$ cat src/rtl/keypad_scanner_pkg.sv
// Shared types, sizes and small decode helpers for the 4x4 keypad scanner.
package keypad_pkg;

  localparam int NUM_ROWS = 4;
  localparam int NUM_COLS = 4;
  localparam int KEY_W    = 4;

  typedef enum logic [1:0] {
    SCAN,
    DEBOUNCE,
    HELD
  } state_e;

  // Column index to active-low drive pattern: exactly one bit low.
  function automatic logic [NUM_COLS-1:0] col_drive(input logic [1:0] idx);
    col_drive = ~(4'b0001 << idx);
  endfunction

  // Lowest-index row that reads low; only meaningful when some row is low.
  function automatic logic [1:0] lowest_row(input logic [NUM_ROWS-1:0] rows_n);
    lowest_row = 2'd3;
    for (int r = NUM_ROWS - 1; r >= 0; r--) begin
      if (!rows_n[r]) lowest_row = 2'(r);
    end
  endfunction

endpackage

$ cat src/rtl/keypad_scanner_if.sv
// Key delivery handshake between the scanner (master) and its consumer (slave).
interface keypad_scanner_if;
  import keypad_pkg::*;

  logic [KEY_W-1:0] key_code;
  logic             key_valid;
  logic             overrun;
  logic             key_ack;

  modport master (output key_code, output key_valid, output overrun, input key_ack);
  modport slave  (input key_code, input key_valid, input overrun, output key_ack);
endinterface

$ cat src/rtl/keypad_scanner_sync_edge.sv
// Two-flop synchronizer followed by a registered rising-edge detector.
module sync_edge (
  input  logic clk,
  input  logic rst_n,
  input  logic d_i,
  output logic pulse_o
);

  logic meta_q, sync_q, prev_q, pulse_q;

  // NOTE: every flop here uses <= so all stages shift together on one edge;
  // blocking assignments would collapse the chain into a single stage.
  always_ff @(posedge clk or negedge rst_n) begin
    if (!rst_n) begin
      meta_q  <= 1'b0;
      sync_q  <= 1'b0;
      prev_q  <= 1'b0;
      pulse_q <= 1'b0;
    end else begin
      meta_q  <= d_i;
      sync_q  <= meta_q;
      prev_q  <= sync_q;
      pulse_q <= sync_q & ~prev_q;
    end
  end

  assign pulse_o = pulse_q;

endmodule

$ cat src/rtl/keypad_scanner.sv
// 4x4 keypad scanner: tick-paced column scan, press/release debounce, one key per press.
module keypad_scanner
  import keypad_pkg::*;
#(
  parameter int DEBOUNCE_TICKS = 4
) (
  input  logic                clk,
  input  logic                rst_n,
  input  logic                scan_tick_i,
  input  logic [NUM_ROWS-1:0] rows_i,
  output logic [NUM_COLS-1:0] cols_o,
  keypad_scanner_if.master    key_if
);

  localparam logic [3:0] DB_LIMIT = 4'(DEBOUNCE_TICKS);

  logic                tick;
  logic [NUM_ROWS-1:0] rows_meta_q, rows_s_q;

  state_e              state_q;
  logic [1:0]          col_q, row_q;
  logic [3:0]          cnt_q;
  logic [NUM_COLS-1:0] cols_q;
  logic [KEY_W-1:0]    code_q;
  logic                valid_q, overrun_q;

  sync_edge u_tick_sync (
    .clk     (clk),
    .rst_n   (rst_n),
    .d_i     (scan_tick_i),
    .pulse_o (tick)
  );

  // NOTE: synchronizer resets to all-ones so no row looks pressed coming out of reset.
  always_ff @(posedge clk or negedge rst_n) begin
    if (!rst_n) begin
      rows_meta_q <= '1;
      rows_s_q    <= '1;
    end else begin
      rows_meta_q <= rows_i;
      rows_s_q    <= rows_meta_q;
    end
  end

  logic       any_pressed, row_pressed, cnt_done, accept;
  logic [1:0] low_row, accept_row, col_next;
  logic [3:0] cnt_inc;

  assign any_pressed = ~&rows_s_q;
  assign low_row     = lowest_row(rows_s_q);
  assign row_pressed = ~rows_s_q[row_q];
  assign cnt_inc     = cnt_q + 4'd1;
  assign cnt_done    = (cnt_inc == DB_LIMIT);
  assign col_next    = col_q + 2'd1;
  assign accept_row  = (state_q == SCAN) ? low_row : row_q;
  assign accept      = tick && (((state_q == SCAN) && any_pressed && (DB_LIMIT == 4'd1)) ||
                                ((state_q == DEBOUNCE) && row_pressed && cnt_done));

  always_ff @(posedge clk or negedge rst_n) begin
    if (!rst_n) begin
      state_q <= SCAN;
      col_q   <= 2'd0;
      row_q   <= 2'd0;
      cnt_q   <= 4'd0;
      cols_q  <= col_drive(2'd0);
    end else if (tick) begin
      unique case (state_q)
        SCAN: begin
          if (any_pressed) begin
            row_q   <= low_row;
            cnt_q   <= (DB_LIMIT == 4'd1) ? 4'd0 : 4'd1;
            state_q <= (DB_LIMIT == 4'd1) ? HELD : DEBOUNCE;
          end else begin
            col_q  <= col_next;
            cols_q <= col_drive(col_next);
          end
        end
        DEBOUNCE: begin
          if (!row_pressed) begin
            cnt_q   <= 4'd0;
            state_q <= SCAN;
          end else if (cnt_done) begin
            cnt_q   <= 4'd0;
            state_q <= HELD;
          end else begin
            cnt_q <= cnt_inc;
          end
        end
        HELD: begin
          // HELD counts release ticks; any bounce back to pressed restarts the count.
          if (row_pressed) begin
            cnt_q <= 4'd0;
          end else if (cnt_done) begin
            cnt_q   <= 4'd0;
            state_q <= SCAN;
            col_q   <= col_next;
            cols_q  <= col_drive(col_next);
          end else begin
            cnt_q <= cnt_inc;
          end
        end
        default: state_q <= SCAN;
      endcase
    end
  end

  // Ack clears first; a same-cycle accept overrides it and keeps the key valid.
  always_ff @(posedge clk or negedge rst_n) begin
    if (!rst_n) begin
      code_q    <= '0;
      valid_q   <= 1'b0;
      overrun_q <= 1'b0;
    end else begin
      overrun_q <= 1'b0;
      if (valid_q && key_if.key_ack) valid_q <= 1'b0;
      if (accept) begin
        code_q    <= {accept_row, col_q};
        valid_q   <= 1'b1;
        overrun_q <= valid_q && !key_if.key_ack;
      end
    end
  end

  assign cols_o           = cols_q;
  assign key_if.key_code  = code_q;
  assign key_if.key_valid = valid_q;
  assign key_if.overrun   = overrun_q;

endmodule

$ cat src/flat_wrapper.sv
// flat-port wrapper written by rule: the top's interface ports become plain ports
module keypad_scanner_flat import keypad_pkg::*;
#(
  parameter int DEBOUNCE_TICKS = 4
)
  (clk, rst_n, scan_tick_i, rows_i, cols_o, key_if_key_code, key_if_key_valid, key_if_overrun, key_if_key_ack);
  keypad_scanner_if key_if_i ();
  input  logic clk;
  input  logic rst_n;
  input  logic scan_tick_i;
  input  logic [NUM_ROWS-1:0] rows_i;
  output logic [NUM_COLS-1:0] cols_o;
  output wire logic [$bits(key_if_i.key_code)-1:0] key_if_key_code;
  output wire logic [$bits(key_if_i.key_valid)-1:0] key_if_key_valid;
  output wire logic [$bits(key_if_i.overrun)-1:0] key_if_overrun;
  input wire logic [$bits(key_if_i.key_ack)-1:0] key_if_key_ack;
  assign key_if_key_code = key_if_i.key_code;
  assign key_if_key_valid = key_if_i.key_valid;
  assign key_if_overrun = key_if_i.overrun;
  assign key_if_i.key_ack = key_if_key_ack;
  keypad_scanner #(.DEBOUNCE_TICKS(DEBOUNCE_TICKS)) u_core (.clk(clk), .rst_n(rst_n), .scan_tick_i(scan_tick_i), .rows_i(rows_i), .cols_o(cols_o), .key_if(key_if_i));
endmodule
$ cat config.mk
export PLATFORM = asap7
export DESIGN_NAME = keypad_scanner_flat
export DESIGN_NICKNAME = d
export VERILOG_FILES = /design/src/rtl/keypad_scanner_pkg.sv /design/src/rtl/keypad_scanner_if.sv /design/src/rtl/keypad_scanner_sync_edge.sv /design/src/rtl/keypad_scanner.sv /design/src/flat_wrapper.sv
export SDC_FILE = /design/constraint.sdc
export NUM_CORES = 1
export LEC_CHECK = 0
export ABC_CLOCK_PERIOD_IN_PS = 320
export BUFFER_PORTS_ARGS = -buffer_cell BUFx2_ASAP7_75t_R
export CAP_MARGIN = 20
export CORE_MARGIN = 1
export CORE_UTILIZATION = 40
export CORNER = TC
export CTS_CLUSTER_SIZE = 14
export DETAILED_ROUTE_END_ITERATION = 8
export HOLD_SLACK_MARGIN = 6.0
export PLACE_DENSITY = 0.7
export SLEW_MARGIN = 10
export SYNTH_ARGS = -nofsm -noshare
export SYNTH_HDL_FRONTEND = slang
export SYNTH_HIERARCHICAL = 1
export SYNTH_MINIMUM_KEEP_SIZE = 0
export SYNTH_SLANG_ARGS = --single-unit
$ cat constraint.sdc
# times in ps, capacitances in fF
create_clock -name clk -period 320 [get_ports clk]
set_input_delay 32 -clock clk [delete_from_list [all_inputs] [get_ports clk]]
set_output_delay 32 -clock clk [all_outputs]
set_load 10 [all_outputs]
==> results of run 1 <==
-- cell type report --
| type | count | area, um^2 |
|---|---|---|
| Clock buffer | 7 | 0.714 |
| Clock inverter | 1 | 0.0729 |
| Fill cell | 318 | 28.6 |
| Inverter | 31 | 1.40 |
| Multi-Input combinational cell | 99 | 10.3 |
| Sequential cell | 32 | 12.1 |
| Tap cell | 56 | 1.63 |
| Tie cell | 32 | 1.40 |
| Timing Repair Buffer | 34 | 2.55 |
-- placed cells by master, fill, tap and decap left out, types with 5 or more instances in the layout --
master and n:
OR3x1 14, AND5x1 8, AND3x1 10, TIEHIx1 32
NAND2x1 7, NOR2x1 6, OR4x1 5, OA21x2 8
BUFx3 5, INVx1 30, DFFASRHQNx1 32, AO21x1 5
BUFx2 34
-- kinds of logic after synthesis --
group | after synthesis | synth area share (%)
simple gates | 68 | 26.8
buf+inv | 39 | 8.63
flops | 32 | 49.2
compound gates | 29 | 13.7
xor+xnor | 2 | 1.30
other cells | 2 | 0.355
-- worst max-delay path, cell delays in order (launching register included) --
cell	delay, ps
DFFASRHQNx1	91
NAND2x1	18
OA211x2	45
OR4x1	53
NOR2x1	35
OA21x2	31
-- worst max path at each step --
stage | endpoint
global route | u_core/key_if.key_code[0]
detailed placement | u_core/key_if.overrun
floorplan | u_core/cols_o[0]
CTS | u_core/key_if.key_code[0]
finish | u_core/key_if.key_code[0]
global placement | u_core/key_if.overrun
-- routing by layer --
metal / share of wire (%) / vias to the layer above
M1: - / 686
M2: 38 / 946
M3: 50 / 83
M4: 8.2 / 15
M5: 2.7 / 0
M6: 0 / 0
M7: 0 / -
-- metrics by stage --
step	hold slack (ps)	cell area, um^2	std cells	util [%]
after floorplan	5.33	26.0	202	-
after global placement	37.4	28.5	272	48.6
after detailed placement	37.5	28.5	272	48.6
after CTS	8.82	30.2	292	51.4
after global routing	6.01	30.2	292	51.4
final	10.0	30.2	292	51.4
-- registers in the layout, indices dropped and copies added (netlist names), 2 cells and up --
register / flops
u_core/cnt_q: 4
u_core/col_q: 2
u_core/cols_o: 4
u_core/key_if.key_code: 4
u_core/row_q: 2
u_core/rows_meta_q: 4
u_core/rows_s_q: 4
u_core/state_q: 2
-- power breakdown --
part	internal [mW]	switching, mW
sequential	0.119	0.0211
combinational	0.0790	0.109
clock	0.0380	0.0412
==> impl_summary.log, run 1 <==
[metrics] routed wire length: 414 um
[metrics] kind of end point of the critical path: flop
[metrics] worst clock skew: 4.10 ps
[metrics] number of detailed-routing iterations run before antenna repair: 4
[metrics] number of remaining DRC errors: 0
[metrics] fraction of registers with async set or reset after synthesis: 100%
[metrics] height of the die: 9.85 um
[metrics] Clk Tree Root Cell: BUFx2
[metrics] share of cells above drive strength 1: 28.0%
[metrics] RSZ-0062 raised after global routing: false
[metrics] cts repair resizes: 0
[metrics] cell area after synthesis: 24.7 um^2
[metrics] ratio of total power to cell area: 13500 mW/mm^2
[metrics] clock latency at the later pin of the worst-skew pair: 51 ps
[metrics] final-layout setup total negative slack: 0 ps
[metrics] TritonCTS Sinks: 32
[metrics] kind of start point of the critical path: flop
[metrics] fraction of the yosys area taken by sequential cells: 49.2%
[metrics] Die Area: 97.0 um^2
[metrics] global routing M4 resource utilization: 2.33%
[metrics] mean routed wirelength per cell: 1.42 um
[metrics] aggregate global routing overflow: 0
[metrics] worst IR drop on VDD: 3.23 mV
[metrics] max-cap violation count: 0
[metrics] Max Buffers Root-to-Sink: 2
[metrics] r2r startpoint: u_core/row_q[0]
[metrics] capture point of the worst reg-to-reg path: u_core/key_if.key_code[0]
[metrics] end of the worst hold path: u_core/rows_meta_q[1]
[metrics] remaining antenna violation count: 0
[metrics] TritonCTS buffer count: 5
[metrics] Max Clk Rate: 3.44 GHz
[metrics] M3 routing resource usage after global routing: 10.7%
[metrics] Register-to-Register Setup Slack: 30 ps
[metrics] GRT busiest layer: M2
[metrics] worst-case reg-to-reg path depth: 5
[metrics] Layout Area Growth over Synthesis: 22.5%
[metrics] most instantiated flip-flop cell in the synthesis netlist: DFFASRHQNx1
[metrics] number of global-route vias before repair: 1632
[metrics] leakage power figure: 20.0 nW
[metrics] number of storage elements in the synthesis netlist: 32
[metrics] endpoints failing hold: 0
[metrics] launching instance or port of the critical path: u_core/row_q[0]
[metrics] critical path required time: 356 ps
[metrics] number of unique standard cell types used by synthesis: 32
[metrics] setup repair bufs after CTS: 0
[metrics] CTS Hold Bufs: 12
[metrics] top cell types by occurrence after synthesis: 32 x DFFASRHQNx1, 30 x INVx1, 14 x OR3x1
[metrics] post-synthesis cell type with the largest combined area: DFFASRHQNx1
[metrics] post-layout minimum cycle time: 290 ps
[metrics] detailed-placement wirelength estimate: 291 um
[metrics] ANT cells: 0
[metrics] worst setup slack after placement: 34.4 ps
[metrics] DRC violation total after the first TritonRoute iteration: 14
[metrics] Boundary Pins: 18
[metrics] run status: complete, no violations
[metrics] Slew HR: 51.4%
[metrics] Worst Max-Slew Pin Slew: 156 ps
[metrics] die width: 9.85 um
[metrics] fraction of post-synthesis cell area in the top cell type by area: 49.2%
[metrics] first-pass GRT wire length: 693 um
[metrics] critical path start-end classification: flop to flop
[metrics] hold depth: 3
[metrics] total global routing track utilization: 5.42%
[metrics] most frequently used cell type in the post-synthesis netlist: DFFASRHQNx1
[metrics] warning count from the yosys run: 34
[metrics] routed length on M2: 159 um
[metrics] M2 Resource Use GR: 11.6%
[metrics] instance count of the mapped netlist: 172
[metrics] number of nets in the finished design: 243
[metrics] maximum number of pins on one net before global-route repair: 33
[metrics] maximum fanout along the worst path: 8
[metrics] total of endpoints with negative setup slack in the final report: 0
[metrics] startpoint of the most critical hold path: rows_i[1]
[metrics] worst hold path class: input port to flop
[metrics] H-Tree Depth: 2
[metrics] Via Count: 1730
[metrics] clock-pin slew reported for the worst setup and hold paths after clock tree synthesis: 31 ps
[metrics] FP Rows: 28
[metrics] area of the core: 58.8 um^2
[metrics] post-layout power: 0.407 mW
[metrics] vias per inst: 5.92
[metrics] share of the clock period used by the worst path after layout: 90.7%
[metrics] IO Port Bufs: 17
[metrics] worst setup margin: 29.6 ps
[metrics] CTS tree: built
[metrics] weighted congestion reported at the end of routability-driven placement: 0.519
[metrics] detailed-routed wire length on M4: 34 um
[metrics] arrival time of the worst setup path: 326 ps
[metrics] wire length on M3: 208 um
[metrics] average footprint of a synthesized cell: 0.143 um^2
[metrics] total count of max-transition violations in the final report: 0
[metrics] top area cells in the synthesized netlist: DFFASRHQNx1 49%, INVx1 5.3%, OR3x1 5.0%
[metrics] initial core utilization: 41.9%
No activity file was read; power rests on OpenSTA's default activity.
==> run 2, diff against run 1 <==
--- a/config.mk
+++ b/config.mk
@@ -9,12 +9,12 @@
 export BUFFER_PORTS_ARGS = -buffer_cell BUFx2_ASAP7_75t_R
 export CAP_MARGIN = 20
 export CORE_MARGIN = 1
-export CORE_UTILIZATION = 40
+export CORE_UTILIZATION = 45
 export CORNER = TC
 export CTS_CLUSTER_SIZE = 14
 export DETAILED_ROUTE_END_ITERATION = 8
 export HOLD_SLACK_MARGIN = 6.0
-export PLACE_DENSITY = 0.7
+export PLACE_DENSITY = 0.76
 export SLEW_MARGIN = 10
 export SYNTH_ARGS = -nofsm -noshare
 export SYNTH_HDL_FRONTEND = slang
==> run 2 against run 1 <==
- register-to-register slack is essentially flat
- critical path type unchanged
- sequential power is essentially flat
- worst hold slack gained 4.0 ps
- first-iteration DRC count grew to 3.2 times the previous value
- count of clock-buffer cells in the layout shrank 1
- combinational power is essentially flat
- critical endpoint is now u_core/key_if.overrun
- clock power shrank 8.8%
==> impl_summary.log, run 2 (synthesized netlist as in run 1, its figures left out) <==
[metrics] ratio of total power to cell area: 13100 mW/mm^2 (-2.7%)
[metrics] max-cap violation count: 0 (unchanged)
[metrics] remaining antenna violation count: 0 (unchanged)
[metrics] clock-pin slew reported for the worst setup and hold paths after clock tree synthesis: 32 ps (about the same)
[metrics] Slew HR: 63.8% (+12 points)
[metrics] hold depth: 4 (+1)
[metrics] most common cell after layout, fill and taps aside: BUFx2
[metrics] worst clock skew: 4.74 ps (+0.648 ps)
[metrics] Worst Max-Slew Pin Slew: 116 ps (-39.8 ps)
[metrics] initial core utilization: 46.1% (+4.1 points)
[metrics] Max Clk Rate: 3.45 GHz (+0.30%)
[metrics] Max Buffers Root-to-Sink: 2 (unchanged)
[metrics] routed wire length: 420 um (+1.4%)
[metrics] clock latency at the later pin of the worst-skew pair: 52 ps (about the same)
[metrics] kind of end point of the critical path: flop
[metrics] leakage power figure: 20.6 nW (+2.9%)
[metrics] kind of start point of the critical path: flop
[metrics] final-layout setup total negative slack: 0 ps (unchanged)
[metrics] capture point of the worst reg-to-reg path: u_core/key_if.overrun
[metrics] run status: complete, no violations
[metrics] maximum number of pins on one net before global-route repair: 23 (-30%)
[metrics] share of the clock period used by the worst path after layout: 90.5% (-0.28 points)
[metrics] RSZ-0062 raised after global routing: false
[metrics] height of the die: 9.40 um (-4.6%)
[metrics] worst-case reg-to-reg path depth: 5 (unchanged)
[metrics] Final Core Density: 57.3% (+5.9 points)
[metrics] vias per inst: 6.12 (+3.4%)
[metrics] number of remaining DRC errors: 0 (unchanged)
[metrics] maximum fanout along the worst path: 8 (unchanged)
[metrics] number of detailed-routing iterations run before antenna repair: 4 (unchanged)
[metrics] worst IR drop on VDD: 2.65 mV (-18%)
[metrics] weighted congestion reported at the end of routability-driven placement: 0.533 (+2.7%)
[metrics] aggregate global routing overflow: 0 (unchanged)
[metrics] Die Area: 88.4 um^2 (-8.9%)
[metrics] CTS tree: built
[metrics] TritonCTS buffer count: 5 (unchanged)
[metrics] number of nets in the finished design: 251 (+3.3%)
[metrics] worst hold path class: input port to flop
[metrics] end of the worst hold path: u_core/key_if.overrun
[metrics] DRC violation total after the first TritonRoute iteration: 45 (+31)
[metrics] post-layout minimum cycle time: 289 ps (-0.883 ps)
[metrics] die width: 9.40 um (-4.6%)
[metrics] critical path required time: 358 ps (+2 ps)
[metrics] mean routed wirelength per cell: 1.41 um (-0.59%)
[metrics] total of endpoints with negative setup slack in the final report: 0 (unchanged)
[metrics] number of global-route vias before repair: 1659 (+1.7%)
[metrics] endpoints failing hold: 0 (unchanged)
[metrics] arrival time of the worst setup path: 327 ps (about the same)
[metrics] total count of max-transition violations in the final report: 0 (unchanged)
[metrics] setup repair bufs after CTS: 0 (unchanged)
[metrics] most frequent cells in the layout: 40 x BUFx2, 32 x DFFASRHQNx1, 32 x TIEHIx1, 30 x INVx1, 14 x OR3x1
[metrics] Register-to-Register Setup Slack: 31 ps (about the same)
[metrics] total global routing track utilization: 6.19% (+0.77 points)
[metrics] Layout Area Growth over Synthesis: 24.5%
[metrics] area of the core: 53.5 um^2 (-8.9%)
[metrics] ANT cells: 0 (unchanged)
[metrics] H-Tree Depth: 2 (unchanged)
[metrics] IO Port Bufs: 17 (unchanged)
[metrics] Boundary Pins: 18 (unchanged)
[metrics] TritonCTS Sinks: 32 (unchanged)
[metrics] detailed-placement wirelength estimate: 305 um (+4.7%)
[metrics] startpoint of the most critical hold path: key_if_key_ack
[metrics] number of fill cells in the layout: 281 (-12%)
[metrics] first-pass GRT wire length: 693 um (unchanged)
[metrics] FP Rows: 27 (-3.6%)
[metrics] cts repair resizes: 0 (unchanged)
[metrics] Via Count: 1825 (+5.5%)
[metrics] critical path start-end classification: flop to flop
[metrics] Clk Tree Root Cell: BUFx2
[metrics] r2r startpoint: u_core/row_q[0]
[metrics] share of cells above drive strength 1: 30.3% (+2.4 points)
run 2: cell types whose count changed in the layout (fill, tap and decap cells not counted):
cell / before / now
BUFx2: 34 / 40
INVx4: 1 / 3
BUFx3: 5 / 7
BUFx8: 2 / 1
INVx3: 1 / 0
run 2: area by class of cell:
cell class	count	area, um^2	share of cell area [%]
Clock buffer	6	0.539	1.76
Clock inverter	2	0.175	0.570
Tap cell	54	1.57	5.13
Inverter	31	1.40	4.56
Timing Repair Buffer	42	3.16	10.3
Tie cell	32	1.40	4.56
Multi-Input combinational cell	99	10.3	33.6
Sequential cell	32	12.1	39.5
run 2: timing repair:
item                                    CTS  global route
endpoints found under the hold margin    20             9
hold buffers                             12             6
endpoints found under the setup margin    0             0
run 2: per-stage QoR:
step | std cells | area (um^2) | hold slack [ps] | power, mW | setup WS [ps]
finish | 298 | 30.7 | 14.0 | 0.403 | 30.5
global route | 298 | 30.7 | 11.1 | 0.418 | 21.0
CTS | 292 | 30.3 | 6.46 | 0.403 | 30.7
detailed placement | 272 | 28.7 | 37.5 | 0.329 | 31.5
global placement | 272 | 28.7 | 37.4 | 0.328 | 37.3
floorplan | 202 | 26.0 | 5.33 | 0.301 | 48.7
run 2: worst max-delay path by stage:
stage / startpoint / end / slack [ps] / cells after the start
detailed placement: u_core/row_q[0] / u_core/key_if.overrun / 31 / 5
global placement: u_core/row_q[0] / u_core/key_if.overrun / 37 / 5
CTS: u_core/row_q[0] / u_core/key_if.overrun / 31 / 5
floorplan: u_core/rows_s_q[0] / u_core/cols_o[0] / 49 / 6
global route: u_core/row_q[0] / u_core/key_if.overrun / 21 / 5
finish: u_core/row_q[0] / u_core/key_if.overrun / 31 / 5
run 2: layer usage:
layer  GRT usage, %  wire, um
M4             2.65        40
M7                0         0
M5             2.04        10
M2             12.8       160
M6                0         0
M3             12.7       209
run 2: power by group:
group | total, mW | internal, mW | switching (mW)
Combinational | 0.191 | 0.0807 | 0.110
Sequential | 0.140 | 0.119 | 0.0207
Clock | 0.0722 | 0.0293 | 0.0429
run 2: critical path: stages, from the launching register on:
cell and delay (ps):
DFFASRHQNx1 92, NAND2x1 18, OA211x2 45, OR4x1 53, NOR2x1 35, AND3x1 31
==> run 3, diff against run 2 <==
--- a/config.mk
+++ b/config.mk
@@ -5,6 +5,7 @@
 export SDC_FILE = /design/constraint.sdc
 export NUM_CORES = 1
 export LEC_CHECK = 0
+export ABC_AREA = 1
 export ABC_CLOCK_PERIOD_IN_PS = 320
 export BUFFER_PORTS_ARGS = -buffer_cell BUFx2_ASAP7_75t_R
 export CAP_MARGIN = 20
==> run 3 against run 2 <==
- cell count up 0.34%
- wire length down 7.6%
- worst hold slack better by 0.38 ps
- critical endpoint is now u_core/cols_o[1]
- first-iteration DRC count down 64%
- sequential cell count unchanged
- core utilization down 0.065 points
- highest routed layer unchanged
- largest cell class unchanged
- via count down 13%
==> impl_summary.log, run 3 <==
[metrics] most instantiated flip-flop cell in the synthesis netlist: DFFASRHQNx1
[metrics] master of the slowest instance on the critical path: DFFASRHQNx1
[metrics] worst setup margin: 42.7 ps (+12.2 ps)
[metrics] H-Tree Depth: 2 (unchanged)
[metrics] worst-case reg-to-reg path depth: 7 (+2)
[metrics] number of detailed-routing iterations run before antenna repair: 2 (-2)
[metrics] most common cell after layout, fill and taps aside: BUFx2
[metrics] critical path required time: 355 ps (-3 ps)
[metrics] Max Clk Rate: 3.61 GHz (+4.4%)
[metrics] Register-to-Register Setup Slack: 43 ps (+12 ps)
[metrics] vias per inst: 5.34 (-13%)
[metrics] IO Port Bufs: 17 (unchanged)
[metrics] clock-pin slew reported for the worst setup and hold paths after clock tree synthesis: 36 ps (+5 ps)
[metrics] Slew HR: 49.4% (-14 points)
[metrics] capture point of the worst reg-to-reg path: u_core/cols_o[1]
[metrics] total count of max-transition violations in the final report: 0 (unchanged)
[metrics] number of remaining DRC errors: 0 (unchanged)
[metrics] total of endpoints with negative setup slack in the final report: 0 (unchanged)
[metrics] endpoints failing hold: 0 (unchanged)
[metrics] leakage power figure: 19.9 nW (-3.1%)
[metrics] detailed-routed wire length on M4: 27 um (-33%)
[metrics] die width: 9.58 um (+1.9%)
[metrics] remaining antenna violation count: 0 (unchanged)
[metrics] routed length on M2: 143 um (-11%)
[metrics] maximum number of pins on one net before global-route repair: 33 (+43%)
[metrics] average footprint of a synthesized cell: 0.148 um^2 (+3.2%)
[metrics] post-synthesis cell type with the largest combined area: DFFASRHQNx1
[metrics] routed wire length: 388 um (-7.6%)
[metrics] fraction of the yosys area taken by sequential cells: 46.9% (-2.3 points)
[metrics] TritonCTS Sinks: 32 (unchanged)
[metrics] RSZ-0062 raised after global routing: false
[metrics] worst hold path class: input port to async pin
[metrics] worst IR drop on VDD: 2.86 mV (+8.1%)
[metrics] share of cells above drive strength 1: 27.3% (-3.0 points)
[metrics] launching instance or port of the critical path: u_core/row_q[0]
[metrics] maximum fanout along the worst path: 6 (-2)
[metrics] number of nets in the finished design: 252 (+0.40%)
[metrics] setup repair bufs after CTS: 0 (unchanged)
[metrics] most frequent cells in the layout: 40 x BUFx2, 32 x INVx1, 32 x DFFASRHQNx1, 32 x TIEHIx1, 26 x OAI21x1
[metrics] r2r startpoint: u_core/row_q[0]
[metrics] warning count from the yosys run: 34 (unchanged)
[metrics] run status: complete, no violations
[metrics] chain of cells forming the critical path: NOR2x1 > INVx1 > AOI21x1 > OAI21x1 > OAI21x1 > NAND3x1 > NAND2x1
[metrics] detailed-placement wirelength estimate: 275 um (-9.9%)
[metrics] total global routing track utilization: 5.91% (-0.28 points)
[metrics] weighted congestion reported at the end of routability-driven placement: 0.494 (-7.3%)
[metrics] critical path start-end classification: flop to flop
[metrics] fraction of post-synthesis cell area in the top cell type by area: 46.9% (-2.3 points)
[metrics] cts repair resizes: 0 (unchanged)
[metrics] kind of start point of the critical path: flop
[metrics] cell area after synthesis: 25.9 um^2 (+5.0%)
[metrics] Layout Area Growth over Synthesis: 21.1%
[metrics] DRC violation total after the first TritonRoute iteration: 16 (-64%)
[metrics] ANT cells: 0 (unchanged)
[metrics] Die Area: 91.8 um^2 (+3.9%)
[metrics] Worst Max-Slew Pin Slew: 162 ps (+46.0 ps)
[metrics] Boundary Pins: 18 (unchanged)
[metrics] first-pass GRT wire length: 676 um (-2.5%)
[metrics] CTS tree: built
[metrics] initial core utilization: 47.3% (+1.2 points)
[metrics] fraction of registers with async set or reset after synthesis: 100% (unchanged)
[metrics] share of the clock period used by the worst path after layout: 86.7% (-3.8 points)
[metrics] TritonCTS buffer count: 5 (unchanged)
[metrics] top cell types by occurrence after synthesis: 32 x DFFASRHQNx1, 32 x INVx1, 26 x OAI21x1
[metrics] height of the die: 9.58 um (+1.9%)
[metrics] arrival time of the worst setup path: 312 ps (-15 ps)
[metrics] final-layout setup total negative slack: 0 ps (unchanged)
[metrics] buffers plus inverters on the worst setup path: 1 (+1)
[metrics] wire length on M3: 200 um (-4.3%)
[metrics] number of global-route vias before repair: 1543 (-7.0%)
[metrics] Max stage delay on crit path: 105 ps (+13 ps)
[metrics] number of unique standard cell types used by synthesis: 27 (-16%)
[metrics] cell family contributing the most delay on the critical path: flip-flops
[metrics] worst setup slack after placement: 50.1 ps (+18.6 ps)
[metrics] number of storage elements in the synthesis netlist: 32 (unchanged)
[metrics] FP Rows: 27 (unchanged)
[metrics] post-layout power: 0.452 mW (+12%)
[metrics] max-cap violation count: 0 (unchanged)
[metrics] worst hold-check slack: 14.4 ps (+0.382 ps)
[metrics] worst clock skew: 5.48 ps (+0.736 ps)
[metrics] clock latency at the later pin of the worst-skew pair: 53 ps (+2 ps)
[metrics] aggregate global routing overflow: 0 (unchanged)
[metrics] Via Count: 1596 (-13%)
[metrics] kind of end point of the critical path: flop
[metrics] ratio of total power to cell area: 14400 mW/mm^2 (+9.9%)
[metrics] Max Buffers Root-to-Sink: 2 (unchanged)
[metrics] instance count of the mapped netlist: 175 (+1.7%)
[metrics] Clk Tree Root Cell: BUFx2
[metrics] top area cells in the synthesized netlist: DFFASRHQNx1 47%, OAI21x1 12%, NAND2x1 6.8%
[metrics] post-layout minimum cycle time: 277 ps (-12.2 ps)
[metrics] Worst path most repeated cell: OAI21x1
[metrics] area of the core: 54.7 um^2 (+2.2%)
[metrics] mean routed wirelength per cell: 1.30 um (-7.9%)
-- run 3: cell type report --
cell class | instances | area (um^2)
Tie cell | 32 | 1.40
Clock inverter | 3 | 0.277
Inverter | 37 | 1.79
Timing Repair Buffer | 36 | 2.64
Clock buffer | 5 | 0.365
Tap cell | 54 | 1.57
Multi-Input combinational cell | 100 | 11.2
Fill cell | 288 | 23.4
Sequential cell | 32 | 12.1
-- run 3: report_power, final --
part           leakage [nW]  internal (mW)  switching, mW  total (mW)
clock network         0.674         0.0210         0.0466      0.0676
logic                  14.0         0.0730          0.151       0.224
registers              5.24          0.129         0.0312       0.160
total                  19.9          0.223          0.229       0.452
-- run 3: worst max path at each step --
stage	endpoint	slack [ps]	cells after the start
2_1_floorplan	u_core/key_if.key_code[1]	72	7
3_3_place_gp	u_core/cols_o[0]	52	7
3_5_place_dp	u_core/cols_o[1]	50	7
4_1_cts	u_core/cols_o[1]	44	6
5_1_grt	u_core/cols_o[0]	31	7
6_report	u_core/cols_o[1]	43	7
-- run 3: what timing repair did --
item	in CTS	in global routing
hold buffers	18	0
endpoints found under the hold margin	28	0
setup endpoints to repair	0	0
-- run 3: kinds of logic after synthesis --
logic type             after synthesis  share of synthesized area, %
AO/OA/AOI/OAI                       40                          17.4
XOR/XNOR                             2                          1.24
buffers and inverters               41                          9.69
flip-flops                          32                          46.9
other                                2                         0.338
AND/OR/NAND/NOR                     58                          24.5
-- run 3: metal layers --
metal / vias up / share of wire (%) / global-route usage [%]
M1: 641 / - / -
M2: 875 / 37 / 12.2
M3: 65 / 52 / 12.0
M4: 15 / 7.0 / 2.24
M5: 0 / 4.1 / 2.53
M6: 0 / 0 / 0
M7: - / 0 / 0
-- run 3: worst reg2reg max path: cells and delay by family (launching register included) --
| family | cells | stage delay (ps) |
|---|---|---|
| compound gates | 3 | 74 |
| buf+inv | 1 | 15 |
| flops | 1 | 105 |
| simple gates | 3 | 65 |
-- run 3: per-stage QoR --
| step | area (um^2) | utilization [%] | instances |
|---|---|---|---|
| finish | 31.3 | 57.3 | 299 |
| global route | 31.3 | 57.3 | 299 |
| CTS | 31.3 | 57.3 | 299 |
| detailed placement | 29.4 | 53.7 | 273 |
| global placement | 29.4 | 53.7 | 273 |
| floorplan | 27.2 | - | 205 |
